===== config.mk =====
export PLATFORM = asap7
export DESIGN_NAME = kbd_scheduler
export DESIGN_NICKNAME = d
export VERILOG_FILES = /design/src/rtl/kbd_pkg.sv /design/src/rtl/kbd_fifo.sv /design/src/rtl/kbd_scheduler.sv
export SDC_FILE = /design/constraint.sdc
export NUM_CORES = 1
export LEC_CHECK = 0
export BUFFER_PORTS_ARGS = -buffer_cell BUFx2_ASAP7_75t_R
export CAP_MARGIN = 20
export CORE_UTILIZATION = 62
export CORNER = TC
export CTS_CLUSTER_SIZE = 30
export DETAILED_ROUTE_END_ITERATION = 16
export PLACE_DENSITY = 0.81
export SLEW_MARGIN = 20
export SYNTH_ARGS = -nofsm -noshare
export SYNTH_HDL_FRONTEND = slang
export SYNTH_SLANG_ARGS = --single-unit

===== constraint.sdc =====
# times in ps, capacitances in fF
create_clock -name clk_in -period 558 [get_ports clk_in]
set_input_delay 27.9 -clock clk_in [delete_from_list [all_inputs] [get_ports clk_in]]
set_output_delay 27.9 -clock clk_in [all_outputs]
set_load 3 [all_outputs]

===== src/rtl/kbd_pkg.sv =====
// Shared types and constants for the keystroke scheduler.
// The optional shift-lead phase is enabled by defining KBD_SHIFT_LEAD_EN.
package kbd_pkg;

    // Width of the press/gap/lead down-counter.
    localparam int KBD_TMR_W = 22;

    // Bit of the matrix word that carries the shift key.
    localparam logic [15:0] KBD_SHIFT_MASK = 16'h8000;

    // Scheduler phases: waiting, shift-only lead-in, key held, all-released gap.
    typedef enum logic [1:0] {
        IDLE  = 2'd0,
        LEAD  = 2'd1,
        PRESS = 2'd2,
        GAP   = 2'd3
    } kbd_state_t;

endpackage


===== src/rtl/kbd_fifo.sv =====
// Synchronous first-word-fall-through FIFO that queues decoded matrix words.
// dout always shows the head entry; push/pop are ignored when full/empty.
module kbd_fifo #(
    parameter int DEPTH = 16,
    parameter int W     = 16
)(
    input  logic                     clk_in,
    input  logic                     reset,
    input  logic                     clear,
    input  logic                     push,
    input  logic                     pop,
    input  logic [W-1:0]             din,
    output logic [W-1:0]             dout,
    output logic [$clog2(DEPTH):0]   level,
    output logic                     full,
    output logic                     empty
);

    localparam int AW = $clog2(DEPTH);
    localparam int LW = AW + 1;

    logic [W-1:0]  r_mem [DEPTH];
    logic [AW-1:0] r_wrPtr;
    logic [AW-1:0] r_rdPtr;
    logic [LW-1:0] r_level;

    logic w_pushEff;
    logic w_popEff;

    assign full      = (r_level == LW'(DEPTH));
    assign empty     = (r_level == '0);
    assign level     = r_level;
    assign dout      = r_mem[r_rdPtr];
    assign w_pushEff = push && !full;
    assign w_popEff  = pop && !empty;

    // Storage array; contents need no reset because level gates every read.
    always_ff @(posedge clk_in) begin
        if (w_pushEff) begin
            r_mem[r_wrPtr] <= din;
        end
    end

    // Pointers wrap naturally because DEPTH is a power of two; clear empties the queue.
    always_ff @(posedge clk_in or posedge reset) begin
        if (reset) begin
            r_wrPtr <= '0;
            r_rdPtr <= '0;
            r_level <= '0;
        end else if (clear) begin
            r_wrPtr <= '0;
            r_rdPtr <= '0;
            r_level <= '0;
        end else begin
            if (w_pushEff) begin
                r_wrPtr <= r_wrPtr + AW'(1);
            end
            if (w_popEff) begin
                r_rdPtr <= r_rdPtr + AW'(1);
            end
            case ({w_pushEff, w_popEff})
                2'b10:   r_level <= r_level + LW'(1);
                2'b01:   r_level <= r_level - LW'(1);
                default: r_level <= r_level;
            endcase
        end
    end

endmodule


===== src/rtl/kbd_scheduler.sv =====
// Keystroke scheduler: queues matrix words and replays them onto the keyboard
// matrix register with a fixed hold time and release gap between keys.
// Define KBD_SHIFT_LEAD_EN to assert shift alone before each shifted key.
module kbd_scheduler
    import kbd_pkg::*;
#(
    parameter int                   FIFO_DEPTH  = 16,
    parameter logic [KBD_TMR_W-1:0] HOLD_CYCLES = 22'h280000,
    parameter logic [KBD_TMR_W-1:0] GAP_CYCLES  = 22'h100000,
    parameter logic [KBD_TMR_W-1:0] LEAD_CYCLES = 22'h040000
)(
    input  logic                          clk_in,
    input  logic                          reset,
    input  logic [15:0]                   key_data,
    input  logic                          key_stb,
    input  logic                          flush,
    output logic [15:0]                   kbd_reg,
    output logic                          busy,
    output logic [$clog2(FIFO_DEPTH):0]   fifo_level,
    output logic                          overflow
);

`ifdef KBD_SHIFT_LEAD_EN
    localparam bit C_LEAD_EN = 1'b1;
`else
    localparam bit C_LEAD_EN = 1'b0;
`endif

    localparam logic [KBD_TMR_W-1:0] C_ONE = KBD_TMR_W'(1);

    kbd_state_t           r_state;
    logic [KBD_TMR_W-1:0] r_tmr;
    logic [15:0]          r_kbdReg;
    logic [15:0]          r_latched;
    logic                 r_overflow;

    logic [15:0]          w_head;
    logic                 w_full;
    logic                 w_empty;
    logic                 w_keyValid;
    logic                 w_push;
    logic                 w_drop;
    logic                 w_pop;
    logic                 w_tmrZero;
    logic                 w_loadPoint;
    logic                 w_leadHead;
    kbd_state_t           w_loadState;
    logic [15:0]          w_loadKbd;
    logic [KBD_TMR_W-1:0] w_loadTmr;

    // A strobe counts only for a non-zero word; full is judged before the edge
    // so a pop in the same cycle never makes room, and flush drops everything.
    assign w_keyValid = key_stb && (key_data != 16'h0000);
    assign w_push     = w_keyValid && !w_full && !flush;
    assign w_drop     = w_keyValid && w_full && !flush;

    // The head is taken from IDLE, or straight from the last gap cycle.
    assign w_tmrZero   = (r_tmr == '0);
    assign w_loadPoint = (r_state == IDLE) || ((r_state == GAP) && w_tmrZero);
    assign w_pop       = w_loadPoint && !w_empty && !flush;

    // What a freshly popped word turns into: shift-only lead or a direct press.
    assign w_leadHead  = C_LEAD_EN && ((w_head & KBD_SHIFT_MASK) != 16'h0000);
    assign w_loadState = w_leadHead ? LEAD : PRESS;
    assign w_loadKbd   = w_leadHead ? KBD_SHIFT_MASK : w_head;
    assign w_loadTmr   = w_leadHead ? (LEAD_CYCLES - C_ONE) : (HOLD_CYCLES - C_ONE);

    assign kbd_reg  = r_kbdReg;
    assign overflow = r_overflow;
    assign busy     = (r_state != IDLE) || !w_empty;

    kbd_fifo #(
        .DEPTH (FIFO_DEPTH),
        .W     (16)
    ) u_fifo (
        .clk_in (clk_in),
        .reset  (reset),
        .clear  (flush),
        .push   (w_push),
        .pop    (w_pop),
        .din    (key_data),
        .dout   (w_head),
        .level  (fifo_level),
        .full   (w_full),
        .empty  (w_empty)
    );

    // Phase sequencer: loads a popped key, then counts the lead, press and gap down.
    always_ff @(posedge clk_in or posedge reset) begin
        if (reset) begin
            r_state    <= IDLE;
            r_tmr      <= '0;
            r_kbdReg   <= 16'h0000;
            r_latched  <= 16'h0000;
            r_overflow <= 1'b0;
        end else if (flush) begin
            r_state    <= IDLE;
            r_tmr      <= '0;
            r_kbdReg   <= 16'h0000;
            r_overflow <= 1'b0;
        end else begin
            if (w_drop) begin
                r_overflow <= 1'b1;
            end
            if (w_pop) begin
                r_state   <= w_loadState;
                r_kbdReg  <= w_loadKbd;
                r_tmr     <= w_loadTmr;
                r_latched <= w_head;
            end else begin
                case (r_state)
                    IDLE: begin
                        r_state <= IDLE;
                    end
                    LEAD: begin
                        if (w_tmrZero) begin
                            r_kbdReg <= r_latched;
                            r_tmr    <= HOLD_CYCLES - C_ONE;
                            r_state  <= PRESS;
                        end else begin
                            r_tmr <= r_tmr - C_ONE;
                        end
                    end
                    PRESS: begin
                        if (w_tmrZero) begin
                            r_kbdReg <= 16'h0000;
                            r_tmr    <= GAP_CYCLES - C_ONE;
                            r_state  <= GAP;
                        end else begin
                            r_tmr <= r_tmr - C_ONE;
                        end
                    end
                    GAP: begin
                        if (w_tmrZero) begin
                            r_state <= IDLE;
                        end else begin
                            r_tmr <= r_tmr - C_ONE;
                        end
                    end
                    default: begin
                        r_state <= IDLE;
                    end
                endcase
            end
        end
    end

endmodule

## After elaboration in Yosys (flattened, before gate mapping)

Memory sizes are Yosys's and may differ from the RTL's.
Cells that the tools add are included.

- Register bits: 70
- RAM bits: 256
- Input bits: 20
- Output and inout port bits: 23
- Logic and storage cells: 82
- Memories kept: 1

Memories:

| name | words | bits a word | read ports | clocked after memory_dff | wr ports | RTL line | text |
|---|---|---|---|---|---|---|---|
| u_fifo.r_mem | 16 | 16 | 1 | 0 | 1 | kbd_fifo.sv:22 | `logic [W-1:0] r_mem [DEPTH];` |

- Add/subtract/negate cells: 5
- Equal/unequal tests: 10
- Multiplexer cells: 27
- Bitwise logic cells: 1
- Reduce and logical (&&, ||, !) cells: 30

Operators by type and width:

| cell | number |
|---|---|
| two-way mux 22 bit | 5 |
| one-hot mux 22 bit (3 select lines) | 1 |
| two-way mux 16 bit | 4 |
| one-hot mux 16 bit (2 select lines) | 1 |
| zero test 22 bit | 1 |
| subtractor 22 x 1 -> 22 bit, second input constant | 1 |
| two-way mux 4 bit | 4 |
| != test 4 x 3 -> 1 bit, second input constant | 4 |
| nonzero test 16 bit | 1 |
| logical AND 1 bit | 10 |
| two-way mux 2 bit | 5 |
| one-hot mux 5 bit (2 select lines) | 1 |
| adder 4 x 1 -> 4 bit, second input constant | 2 |
| one-hot mux 2 bit (4 select lines) | 1 |
| nonzero test 2 bit | 4 |
| == test 2 bit, second input constant | 3 |
| AND reduction 3 bit | 2 |
| adder 5 x 1 -> 5 bit, second input constant | 1 |
| == test 5 bit, second input constant | 1 |
| zero test 5 bit | 1 |
| two-way mux 5 bit | 1 |
| nonzero test 5 bit | 1 |
| subtractor 5 x 1 -> 5 bit, second input constant | 1 |
| == test 2 x 1 -> 1 bit, second input constant | 2 |
| other kinds (8) | 15 |

## Logic depth before layout (Yosys ltp)

Gate-level depths: netlist of run 1.

- Depth in word-level cells: 9
- Mapped depth: 13

## Hierarchy

Synthesis of run 1 repeated with hierarchy kept, for this count alone.

- Cell total of the unflattened synthesis: 1770
- Area total of the unflattened synthesis: 230.568 um2

By module, submodules not included:

| module | instances | cells an instance | area each (um2) | sequential area each (um2) |
|---|---|---|---|---|
| kbd_fifo | 1 | 1457 | 184.422 | 79.578 |
| kbd_scheduler | 1 | 313 | 46.146 | 21.608 |

## Least setup slack after synthesis of run 1

OpenSTA, ideal clock, no wires.

- Path kind: reg-to-reg
- Start point: register r_tmr[10]
- End point: register u_fifo.r_level[3] (netlist: u_fifo.level[3])
- Setup time: 21.9 ps
- Arrival: 398.0 ps
- Data required time: 536.1 ps
- Slack: 138.1 ps
- Stages on the path, launching flop included: 13
- Path buffers: 1
- Path through: DFFASRHQNx1 -> AND3x2 -> AND3x1 -> AO32x2 -> AND3x1 -> BUFx2 -> FAx1 -> INVx1 -> FAx1 -> NOR2x1 -> AO22x1 -> AO21x1 -> AO32x1

- Longest elaborated chain between the ends: 9
- Elaborated cells on any way between the ends: 11
- Classes of those cells: 2 x eq/ne; 2 x mux; 7 x reduce/logical

Ends and longest elaborated chain:

| element | RTL line | text |
|---|---|---|
| start, declared | kbd_scheduler.sv:32 | `logic [KBD_TMR_W-1:0] r_tmr;` |
| start signal, assigned | kbd_scheduler.sv:108 | `r_tmr <= w_loadTmr;` |
| start signal, assigned | kbd_scheduler.sv:118 | `r_tmr <= HOLD_CYCLES - C_ONE;` |
| start signal, assigned | kbd_scheduler.sv:121 | `r_tmr <= r_tmr - C_ONE;` |
| zero test 22 bit (*) | kbd_scheduler.sv:58 | `assign w_tmrZero = (r_tmr == '0);` |
| logical AND 1 bit (*) | kbd_scheduler.sv:59 | `assign w_loadPoint = (r_state == IDLE) \|\| ((r_state == GAP) && w_tmrZero);` |
| logical OR 1 bit (*) | kbd_scheduler.sv:59 |  |
| logical AND 1 bit (*) (2 in series) | kbd_scheduler.sv:60 | `assign w_pop = w_loadPoint && !w_empty && !flush;` |
| logical AND 1 bit (*) | kbd_fifo.sv:35 | `assign w_popEff = pop && !empty;` |
| == test 2 x 1 -> 1 bit / == test 2 bit (equally long branches) | kbd_fifo.sv:61 | `case ({w_pushEff, w_popEff})` |
| one-hot mux 5 bit (2 select lines) | kbd_fifo.sv:61 |  |
| two-way mux 5 bit | kbd_fifo.sv:50 | `end else if (clear) begin` |
| end signal, assigned | kbd_fifo.sv:62 | `2'b10: r_level <= r_level + LW'(1);` |
| end signal, assigned | kbd_fifo.sv:63 | `2'b01: r_level <= r_level - LW'(1);` |
| end signal, assigned | kbd_fifo.sv:64 | `default: r_level <= r_level;` |
| end, declared | kbd_fifo.sv:25 | `logic [LW-1:0] r_level;` |

Every way passes the cells marked *; elsewhere a longest branch is shown, timed or not.
A chain may end at the register's enable or synchronous reset.

## Worst setup path after layout of run 1

Same ends and word-level chain as after synthesis.

==> impl_metrics.csv, run 1 <==
group,metric,value,unit
status,status,"finished, final reports clean",
synth,synth_area_leaders,"DFFHQNx1 (34%), DFFASRHQNx1 (12%), NAND2x1 (10%), AO21x1 (9.9%), NOR2x1 (9.0%)",
power,powerDensity,10110,mW/mm^2
global_route,grt_max_degree,133,
setup_path,worstSetupStartpointType,"flop",
setup_path,critical_path_required,639,ps
routing,vias_per_cell,7.887,
die,core-area,351.1,um^2
routing,drtIter0Drc,399,
timing,drv_slew,0,
synth,syn-cell-area,221.7,um^2
power,p_sw_frac,0.3224,
synth,synth_common_cells,"NAND2x1 (261), DFFHQNx1 (256), AO21x1 (250)",
setup_path,worstPathArrival,559,ps
setup_path,timing.rr.end,"u_fifo.level[3]",
timing,fin_tns_setup,0,ps
final_layout,final_nets,1793,
clocking,tritoncts,"built",
clocking,cts-root-buf,"BUFx4",
timing,max_freq,2094,MHz
synth,synth_most_common_cell,"NAND2x1",
die,start_util,0.6315,
timing,fin_crit,477.6,ps
setup_path,ff2ff_setup_slack,80,ps
final_layout,max_flop_register,"u_fifo.r_mem",
final_layout,n_fill_cell,1773,
final_layout,largest_reg_flops,256,
clocking,cts_setup_buffers,0,
final_layout,multiInputGateArea,106.4,um^2
synth,ys_ff_latch,326,
setup_path,critPathLaunch,"r_tmr[10]",
synth,synth_top_area_frac,0.3367,
die,ios,43,
setup_path,path_class,"reg -> reg",
timing,fin_crit_sh,0.8559,
clocking,cts_max_level,2,
synth,syn_avg_cell_area,0.1331,um^2
synth,yosysTopAreaCell,"DFFHQNx1",
global_route,grt_pass1_vias,13308,
routing,routed_wl,4588,um
timing,setup-violations-final,0,
worst_hold_path,hold_path.class,"in -> reg",
timing,finalHoldViolations,0,
die,die-area,437.2,um^2
worst_hold_path,min-delay-start,"key_stb",
final_layout,syn2layout_area_growth,8.088,%
setup_path,endpoint_kind,"flop",
global_route,grt_pass1_wl,7037,um
final_layout,regArea,101.2,um^2
power,ir_drop,5.170,mV
placed_design,dp_hpwl,2681,um
setup_path,path_max_fanout,12,
clocking,clkTransAtPathRegs,16,ps
setup_path,crit_path_end,"u_fifo.level[3]",
timing,worst_pin_slew,224.8,ps
routing,drc,0,
placed_design,port_buffers,42,
final_layout,drive_above_1_share,0.2346,
setup_path,reg2reg_depth,11,
setup_path,r2r-start,"r_tmr[10]",
die,die_y,20.91,um
synth,async_flop_share,0.2147,
timing,relSlewSlack,0.2976,
timing,skew,8.226,ps
global_route,overflow,0,
synth,synth_cell_types,35,
clocking,clock-sinks,326,
power,power.internal,0.001642,W
routing,final_antenna_net_count,0,
global_route,track_usage,0.1254,
clocking,clk_latency,101,ps
job,drv_cap,0,
timing,holdWs,4.328,ps
power,power_frac_seq,0.429,
synth,synth_cells,1666,
synth,ys.flop_type,"DFFHQNx1",
timing,rsz0062_at_grt,"no",
power,p_sw,0.0007813,W
final_layout,reg.largest.list,"u_fifo.r_mem (256), r_tmr (22)",
synth,yosysWarnings,1,
power,comb_power_share,0.334,
clocking,cts-buffers-inserted,39,
die,num_rows,69,
routing,wl_per_cell,2.369,um
die,die-width,20.91,um
placed_design,place_congestion,0.5658,
routing,vias,15277,
final_layout,diodes,0,
power,clockPowerShare,0.237,
routing,first_pass_iters,4,
synth,seq_area_frac_synth,0.4564,
power,p_leak,197.3,nW
clocking,clockBufferDepth,3,
[cell families after synthesis]
group,count (synthesis),share of synthesized area
AO/OA/AOI/OAI,466,0.2158
AND/OR/NAND/NOR,624,0.2509
adder cells (fa/ha/maj),2,0.001841
buffers and inverters,231,0.06333
XOR/XNOR,16,0.01157
other,1,0.0001973
flip-flops,326,0.4564
[through the flow]
stage	instance area, um^2	util	power, W	cells	setup WS (ps)
3_5_place_dp	225.2	0.6414	0.001855	1810	87.03
4_1_cts	239.2	0.6813	0.002419	1933	84.62
5_1_grt	239.7	0.6826	0.002489	1937	63.30
3_3_place_gp	225.2	0.6414	0.001844	1810	97.15
2_1_floorplan	224.7	-	0.001756	1735	138.1
6_report	239.7	0.6826	0.002424	1937	80.40
[how the worst min path moves through the flow]
stage	slack, ps	cells past startpoint	end
3_3_place_gp	56	1	r_tmr[12]
3_5_place_dp	58	1	r_tmr[12]
4_1_cts	0.1	5	u_fifo.r_mem[15][4]
6_report	4	5	overflow
5_1_grt	0.08	5	u_fifo.r_mem[15][6]
2_1_floorplan	36	1	u_fifo.r_mem[14][11]
[routing by layer]
layer	wire (um)	up-vias	global-route usage	part of all wire
M7	0	-	0	0
M6	0	0	0	0
M3	2205	1099	0.2531	0.48
M1	-	5767	-	-
M5	86	0	0.02058	0.019
M4	644	87	0.03226	0.14
M2	1652	8324	0.3067	0.36
[layout by cell type, fill, tap and decap left out, types with 14 or more instances in the layout]
cell         instances
XNOR2x2             14
AND3x1              26
TIEHIx1             70
OR3x1               19
OA21x2              76
BUFx3               18
DFFASRHQNx1         70
INVx1               97
AND4x1              34
BUFx2              112
NOR2x1             228
OA211x2             58
AO33x2              35
OR4x1               24
DFFHQNx1           256
AO21x1             250
BUFx8               34
NAND2x1            261
AND2x2              20
[critical path, cell delays in order, from the launching register on]
cell         delay, ps
DFFASRHQNx1         77
AND3x2              46
AND3x1              40
AO32x2              57
AND3x1              55
FAx1                33
INVx1               24
FAx1                33
NOR2x1              23
AO22x1              25
AO21x1              19
AO32x1              24
[repair_timing]
action                                 in CTS  in global routing
hold buffers                               54                  2
setup endpoints to repair                   0                  0
resized for setup                           0                  0
endpoints found under the hold margin     337                  2
[cell type report]
| cell class | instances | area share |
|---|---|---|
| clock inverters | 2 | 0.0006692 |
| clock buffers | 67 | 0.04143 |
| well taps | 138 | 0.01679 |
| inverters | 99 | 0.01837 |
| multi-input cells | 1108 | 0.4442 |
| repair buffers | 127 | 0.04356 |
| flip-flops and latches | 326 | 0.4222 |
| tie cells | 70 | 0.01278 |
[power by group through the flow]
stage | Clock (W) | Sequential (W) | Combinational, W
2_1_floorplan | 0 | 0.00104 | 0.000712
3_3_place_gp | 0 | 0.00106 | 0.000788
3_5_place_dp | 0 | 0.00106 | 0.000796
4_1_cts | 0.000574 | 0.00104 | 0.000806
5_1_grt | 0.000597 | 0.00105 | 0.000845
6_report | 0.000574 | 0.00104 | 0.000810
Power figures use the tool's default switching activity.
==> inputs of run 2 (changes only) <==
- ABC_AREA: unset -> 1
- BUFFER_PORTS_ARGS: -buffer_cell BUFx2_ASAP7_75t_R -> -buffer_cell BUFx4_ASAP7_75t_R
- CORE_UTILIZATION: 62 -> 63
- PLACE_DENSITY: 0.81 -> 0.82
==> run 2 against run 1 <==
Compared with the run above:
- worst setup slack worse by 11 ps
- sequential share of layout area fell by 3.0 points
- routed wire length increased by 5.1%
- cell area grew 7.7%
- critical path depth rose by 3
- die area rose by 6.3%
- largest power group is now combinational logic
- combinational power increased by 30%
- sequential power barely moved
==> impl_metrics.csv, run 2 <==
group,metric,value,unit
clocking,post_cts_resized,0,
power,comb_power_share,0.399,
synth,yosysTopAreaCell,"DFFHQNx1",
synth,syn-cell-area,241.1,um^2
clocking,cts_setup_buffers,0,
routing,drc,0,
power,power.internal,0.001650,W
timing,max_freq,2047,MHz
die,core-area,379.0,um^2
synth,yosysWarnings,1,
clocking,clock-sinks,326,
setup_path,slowest_delay,80,ps
placed_design,place_congestion,0.5721,
final_layout,final_cell_mix,"AO21x1 (303), DFFHQNx1 (256), NOR2x1 (240), INVx1 (229), OAI21x1 (190)",
global_route,grt_pass1_vias,14774,
worst_hold_path,hold_path.class,"in -> async",
setup_path,worstPathArrival,573,ps
power,power_frac_seq,0.389,
clocking,clockBufferDepth,3,
setup_path,path_class,"reg -> reg",
clocking,clkTransAtPathRegs,15,ps
global_route,track_usage,0.1274,
die,start_util,0.6361,
synth,synth_cells,1863,
die,die-area,464.9,um^2
setup_path,endpoint_kind,"flop",
timing,drv_slew,0,
placed_design,dp_hpwl,2946,um
final_layout,final_nets,1975,
timing,fin_crit,488.6,ps
setup_path,cp_cell_sequence,"NAND2x2, NOR2x1, NAND2x2, NOR2x2, NAND2x2, AOI21x1, NAND2x1, INVx1, FAx1, INVx1, FAx1, XNOR2x2, XOR2x2, AO22x1",
synth,async_flop_share,0.2147,
timing,skew,9.410,ps
routing,final_antenna_net_count,0,
power,p_sw,0.0009747,W
placed_design,port_buffers,42,
power,p_total,0.002625,W
setup_path,timing.rr.end,"u_fifo.level[3]",
power,powerDensity,10170,mW/mm^2
clocking,tritoncts,"built",
setup_path,reg2reg_depth,14,
power,p_sw_frac,0.3713,
timing,worst_pin_slew,228.0,ps
power,p_leak,221.2,nW
setup_path,cp_common_cell,"NAND2x2",
synth,seq_area_frac_synth,0.4197,
synth,ys.flop_type,"DFFHQNx1",
setup_path,crit_buf_inv,2,
global_route,grt_max_degree,75,
final_layout,syn2layout_area_growth,7.101,%
timing,rsz0062_at_grt,"no",
routing,vias_per_cell,7.563,
synth,synth_cell_types,34,
clocking,ctsHoldBuffers,44,
routing,routed_wl,4820,um
timing,fin_crit_sh,0.8756,
synth,synth_common_cells,"AO21x1 (303), DFFHQNx1 (256), NOR2x1 (240)",
setup_path,cp_slowest_cell,"DFFASRHQNx1",
clocking,cts_max_level,2,
routing,wl_per_cell,2.269,um
final_layout,layoutNonFillerInstCount,2124,
final_layout,drive_above_1_share,0.1359,
routing,vias,16063,
final_layout,final_core_util,0.6813,
die,die_y,21.56,um
global_route,overflow,0,
clocking,clk_latency,103,ps
timing,setup-violations-final,0,
routing,first_pass_iters,3,
routing,drtIter0Drc,297,
timing,fin_tns_setup,0,ps
setup_path,critical_path_required,643,ps
job,drv_cap,0,
final_layout,max_flop_register,"u_fifo.r_mem",
final_layout,reg.largest.list,"u_fifo.r_mem (256), r_tmr (22)",
timing,finalHoldViolations,0,
global_route,grt_pass1_wl,7562,um
status,status,"finished, final reports clean",
final_layout,layout_commonest_cell,"AO21x1",
clocking,cts-buffers-inserted,40,
setup_path,worstSetupStartpointType,"flop",
die,die-width,21.56,um
final_layout,diodes,0,
synth,synth_top_area_frac,0.3097,
placed_design,placed_cells,2011,
power,ir_drop,3.871,mV
final_layout,largest_reg_flops,256,
timing,relSlewSlack,0.2877,
setup_path,r2r-start,"r_tmr[4]",
die,num_rows,72,
synth,synth_area_leaders,"DFFHQNx1 (31%), DFFASRHQNx1 (11%), AO21x1 (11%), OAI21x1 (9.2%), NOR2x1 (8.7%)",
synth,ys_ff_latch,326,
setup_path,ff2ff_setup_slack,69,ps
clocking,cts-root-buf,"BUFx4",
synth,synth_most_common_cell,"AO21x1",
setup_path,path_delay_family,"simple AND/OR/NAND/NOR gates",
power,clockPowerShare,0.212,
die,ios,43,
setup_path,path_max_fanout,6,
synth,syn_avg_cell_area,0.1294,um^2
run 2: changes by cell type in the layout (fill, tap and decap cells not counted), moves of 33 or more:
cell,delta
AND4x1,-33
AO21x1,+53
AO33x2,-35
AOI221x1,+45
BUFx2,-56
BUFx4,+43
INVx1,+132
NAND2x1,-108
OA211x2,-58
OA21x2,-45
OAI21x1,+184
OR3x1,+41
run 2: how the worst max path moves through the flow:
stage / start / end / slack (ps) / cells past startpoint
3_5_place_dp: r_tmr[4] / u_fifo.level[3] / 67 / 14
4_1_cts: r_tmr[4] / u_fifo.level[3] / 69 / 14
2_1_floorplan: r_tmr[4] / u_fifo.level[3] / 67 / 14
5_1_grt: r_tmr[4] / u_fifo.level[3] / 51 / 14
6_report: r_tmr[4] / u_fifo.level[3] / 69 / 14
3_3_place_gp: r_tmr[4] / u_fifo.level[3] / 74 / 14
run 2: worst min-delay path, delay by kind of cell:
family,cells,cell delay [ps]
buffers and inverters,4,118
run 2: kinds of logic (layout without fill, tap and decap cells):
kind of cell             Yosys count  count (layout)  synth area share
AND/OR/NAND/NOR                  509             509            0.1915
other                              1              70         0.0001814
XOR/XNOR                          15              15          0.009979
adder cells (fa/ha/maj)            2               2          0.001693
AO/OA/AOI/OAI                    635             635            0.2896
buffers and inverters            375             423           0.08734
flip-flops                       326             326            0.4197
run 2: layout make-up:
class / instances / area [um^2]
fill: 1938 / 120.8
sequential: 326 / 101.2
clock inverter: 4 / 0.2624
tie: 70 / 3.062
tap: 144 / 4.199
clock buffer: 65 / 9.360
multi-input combinational: 1161 / 118.8
inverter: 235 / 10.42
timing repair buffer: 119 / 10.91
run 2: power groups by stage:
stage	Combinational [W]	Clock, W	Sequential, W
finish	0.00105	0.000556	0.00102
global route	0.00110	0.000581	0.00103
CTS	0.00105	0.000556	0.00102
detailed placement	0.00104	0	0.00104
global placement	0.00103	0	0.00104
floorplan	0.000921	0	0.00102
run 2: metrics by stage:
step / cell area [um^2] / hold WS, ps / setup slack [ps]
after floorplan: 244.1 / 35.41 / 67.05
after global placement: 245.4 / 50.76 / 73.56
after detailed placement: 245.4 / 51.27 / 67.06
after CTS: 258.2 / 1.703 / 68.98
after global routing: 258.2 / 1.337 / 50.86
final: 258.2 / 5.757 / 69.43
run 2: routing by layer:
metal / share of wire / vias to the layer above / track usage / wire length [um]
M2: 0.36 / 8785 / 0.2938 / 1729
M4: 0.11 / 88 / 0.02240 / 524
M3: 0.51 / 980 / 0.2767 / 2467
M7: 0 / - / 0 / 0
M6: 0 / 0 / 0 / 0
M5: 0.020 / 0 / 0.02472 / 98
M1: - / 6210 / - / -
==> inputs of run 3 (changes only) <==
- CORE_UTILIZATION: 63 -> 60
- HOLD_SLACK_MARGIN: unset -> 10.0
- PLACE_DENSITY: 0.82 -> 0.79
==> run 3 against run 2 <==
Compared with the run above:
- largest cell class unchanged
- clock power is 3% higher
- highest routed layer unchanged
- sequential power barely moved
- worst setup slack lost 1.9 ps
- final cell count is essentially flat
- first-iteration DRC count is 12% higher
- count of clock-buffer cells in the layout rose by 5
- via count hardly changed
- critical path type unchanged
- clock skew is 1.6 ps lower
- sequential share of layout area about the same
- critical endpoint unchanged
==> impl_metrics.csv, run 3 (synthesized netlist as in run 2, its figures left out) <==
group,metric,value,unit
final_layout,final_nets,1972,
die,start_util,0.6121,
timing,drv_slew,0,
routing,drc,0,
setup_path,worst-path-stages,14,
routing,routed_wl,4792,um
setup_path,crit_buf_inv,2,
die,num_rows,73,
routing,m2_length,1771,um
die,ios,43,
setup_path,endpoint_kind,"flop",
setup_path,critPathLaunch,"r_tmr[4]",
final_layout,multiInputGateArea,118.8,um^2
clocking,clk_latency,100,ps
timing,fin_crit,490.5,ps
setup_path,critical_path_required,638,ps
status,status,"finished, final reports clean",
global_route,grt_max_degree,75,
power,p_total,0.002640,W
clocking,clkTransAtPathRegs,16,ps
routing,wl_per_cell,2.254,um
worst_hold_path,hold_path.class,"in -> reg",
placed_design,port_buffers,42,
setup_path,cp_slowest_cell,"DFFASRHQNx1",
routing,vias,16066,
die,die-area,485.9,um^2
final_layout,layout_commonest_cell,"AO21x1",
clocking,clockBufferDepth,3,
global_route,grt_pass1_vias,14555,
timing,relSlewSlack,0.2811,
placed_design,dp_hpwl,2991,um
setup_path,worstSetupStartpointType,"flop",
clocking,tritoncts,"built",
timing,finalHoldViolations,0,
final_layout,drive_above_1_share,0.1364,
clocking,cts_max_level,2,
timing,rsz0062_at_grt,"no",
power,ir_drop,4.810,mV
timing,setup-violations-final,0,
clocking,cts-root-buf,"BUFx4",
clocking,post_cts_resized,0,
setup_path,timing.rr.end,"u_fifo.level[3]",
placed_design,place_congestion,0.5710,
setup_path,slowest_delay,80,ps
final_layout,final_cell_mix,"AO21x1 (303), DFFHQNx1 (256), NOR2x1 (240), INVx1 (228), OAI21x1 (190)",
timing,worst_pin_slew,230.1,ps
global_route,track_usage,0.1208,
routing,wl_m4,476,um
routing,drtIter0Drc,334,
routing,wl_m3,2441,um
setup_path,reg2reg_depth,14,
final_layout,diodes,0,
setup_path,path_max_fanout,6,
final_layout,regArea,101.2,um^2
global_route,grt_pass1_wl,7555,um
timing,fin_tns_setup,0,ps
final_layout,max_flop_register,"u_fifo.r_mem",
timing,skew,7.788,ps
routing,routed.top_layer,"M5",
setup_path,r2r-start,"r_tmr[4]",
power,p_leak,221.5,nW
setup_path,worstPathArrival,571,ps
setup_path,path_delay_family,"simple AND/OR/NAND/NOR gates",
die,core-area,393.8,um^2
power,powerDensity,10220,mW/mm^2
setup_path,ff2ff_setup_slack,67,ps
clocking,cts-buffers-inserted,39,
final_layout,syn2layout_area_growth,7.173,%
routing,vias_per_cell,7.557,
setup_path,cp_cell_sequence,"NAND2x2, NOR2x1, NAND2x2, NOR2x2, NAND2x2, AOI21x1, NAND2x1, INVx1, FAx1, INVx1, FAx1, XNOR2x2, XOR2x2, AO22x1",
clocking,clock-sinks,326,
routing,first_pass_iters,3,
global_route,overflow,0,
timing,fin_crit_sh,0.8791,
final_layout,largest_reg_flops,256,
die,die_y,22.04,um
routing,final_antenna_net_count,0,
setup_path,path_class,"reg -> reg",
setup_path,crit_path_end,"u_fifo.level[3]",
die,die-width,22.04,um
final_layout,reg.largest.list,"u_fifo.r_mem (256), r_tmr (22)",
job,drv_cap,0,
timing,max_freq,2039,MHz
clocking,cts_setup_buffers,0,
final_layout,n_fill_cell,2068,
setup_path,cp_common_cell,"NAND2x2",
[run 3: cell types whose count changed in the layout (fill, tap and decap cells not counted), sizes merged]
cell  delta
INV      -3
BUF      +3
[run 3: timing repair]
action,CTS,global route
setup endpoints to repair,0,0
hold buffers,38,0
endpoints found under the hold margin,324,0
[run 3: tightest hold or removal path, cell delays in order]
cell,delay (ps)
BUFx2,15
BUFx4,24
INVx1,10
AOI21x1,12
AND3x1,17
OA21x2,23
[run 3: where the power goes]
group | internal, W | leakage (nW) | total (W) | switching (W)
logic | 0.000433 | 142 | 0.00105 | 0.000617
clock network | 0.000325 | 13.0 | 0.000572 | 0.000247
registers | 0.000908 | 66.5 | 0.00102 | 0.000109
total | 0.00167 | 221 | 0.00264 | 0.000973
[run 3: layer usage]
metal  GRT usage  vias to the layer above
M3        0.2576                      856
M5       0.02344                        0
M2        0.2830                     8916
M7             0                        -
M1             -                     6207
M6             0                        0
M4       0.02160                       87
[run 3: through the flow]
step	instances	util	setup slack [ps]	instance area, um^2	hold slack, ps
3_5_place_dp	2017	0.6236	71.12	245.6	51.17
5_1_grt	2126	0.6561	52.36	258.4	10.71
2_1_floorplan	1932	-	67.05	244.1	35.41
3_3_place_gp	2017	0.6236	78.73	245.6	50.59
4_1_cts	2126	0.6561	70.03	258.4	12.18
6_report	2126	0.6561	67.48	258.4	16.71
[run 3: worst min path at each step]
| stage | start | end | depth (start not counted) |
|---|---|---|---|
| 2_1_floorplan | key_data[0] | u_fifo.r_mem[11][0] | 2 |
| 3_3_place_gp | u_fifo.r_mem[9][4] | u_fifo.r_mem[9][4] | 1 |
| 3_5_place_dp | u_fifo.r_mem[9][9] | u_fifo.r_mem[9][9] | 1 |
| 4_1_cts | key_stb | overflow | 6 |
| 5_1_grt | key_data[13] | u_fifo.r_mem[0][13] | 4 |
| 6_report | key_stb | overflow | 6 |
[run 3: layout make-up]
cell class | count | share of cell area
Multi-Input combinational cell | 1161 | 0.4598
Sequential cell | 326 | 0.3916
Inverter | 235 | 0.04029
Tie cell | 70 | 0.01185
Tap cell | 146 | 0.01648
Clock inverter | 1 | 0.0002822
Timing Repair Buffer | 117 | 0.04120
Clock buffer | 70 | 0.03849
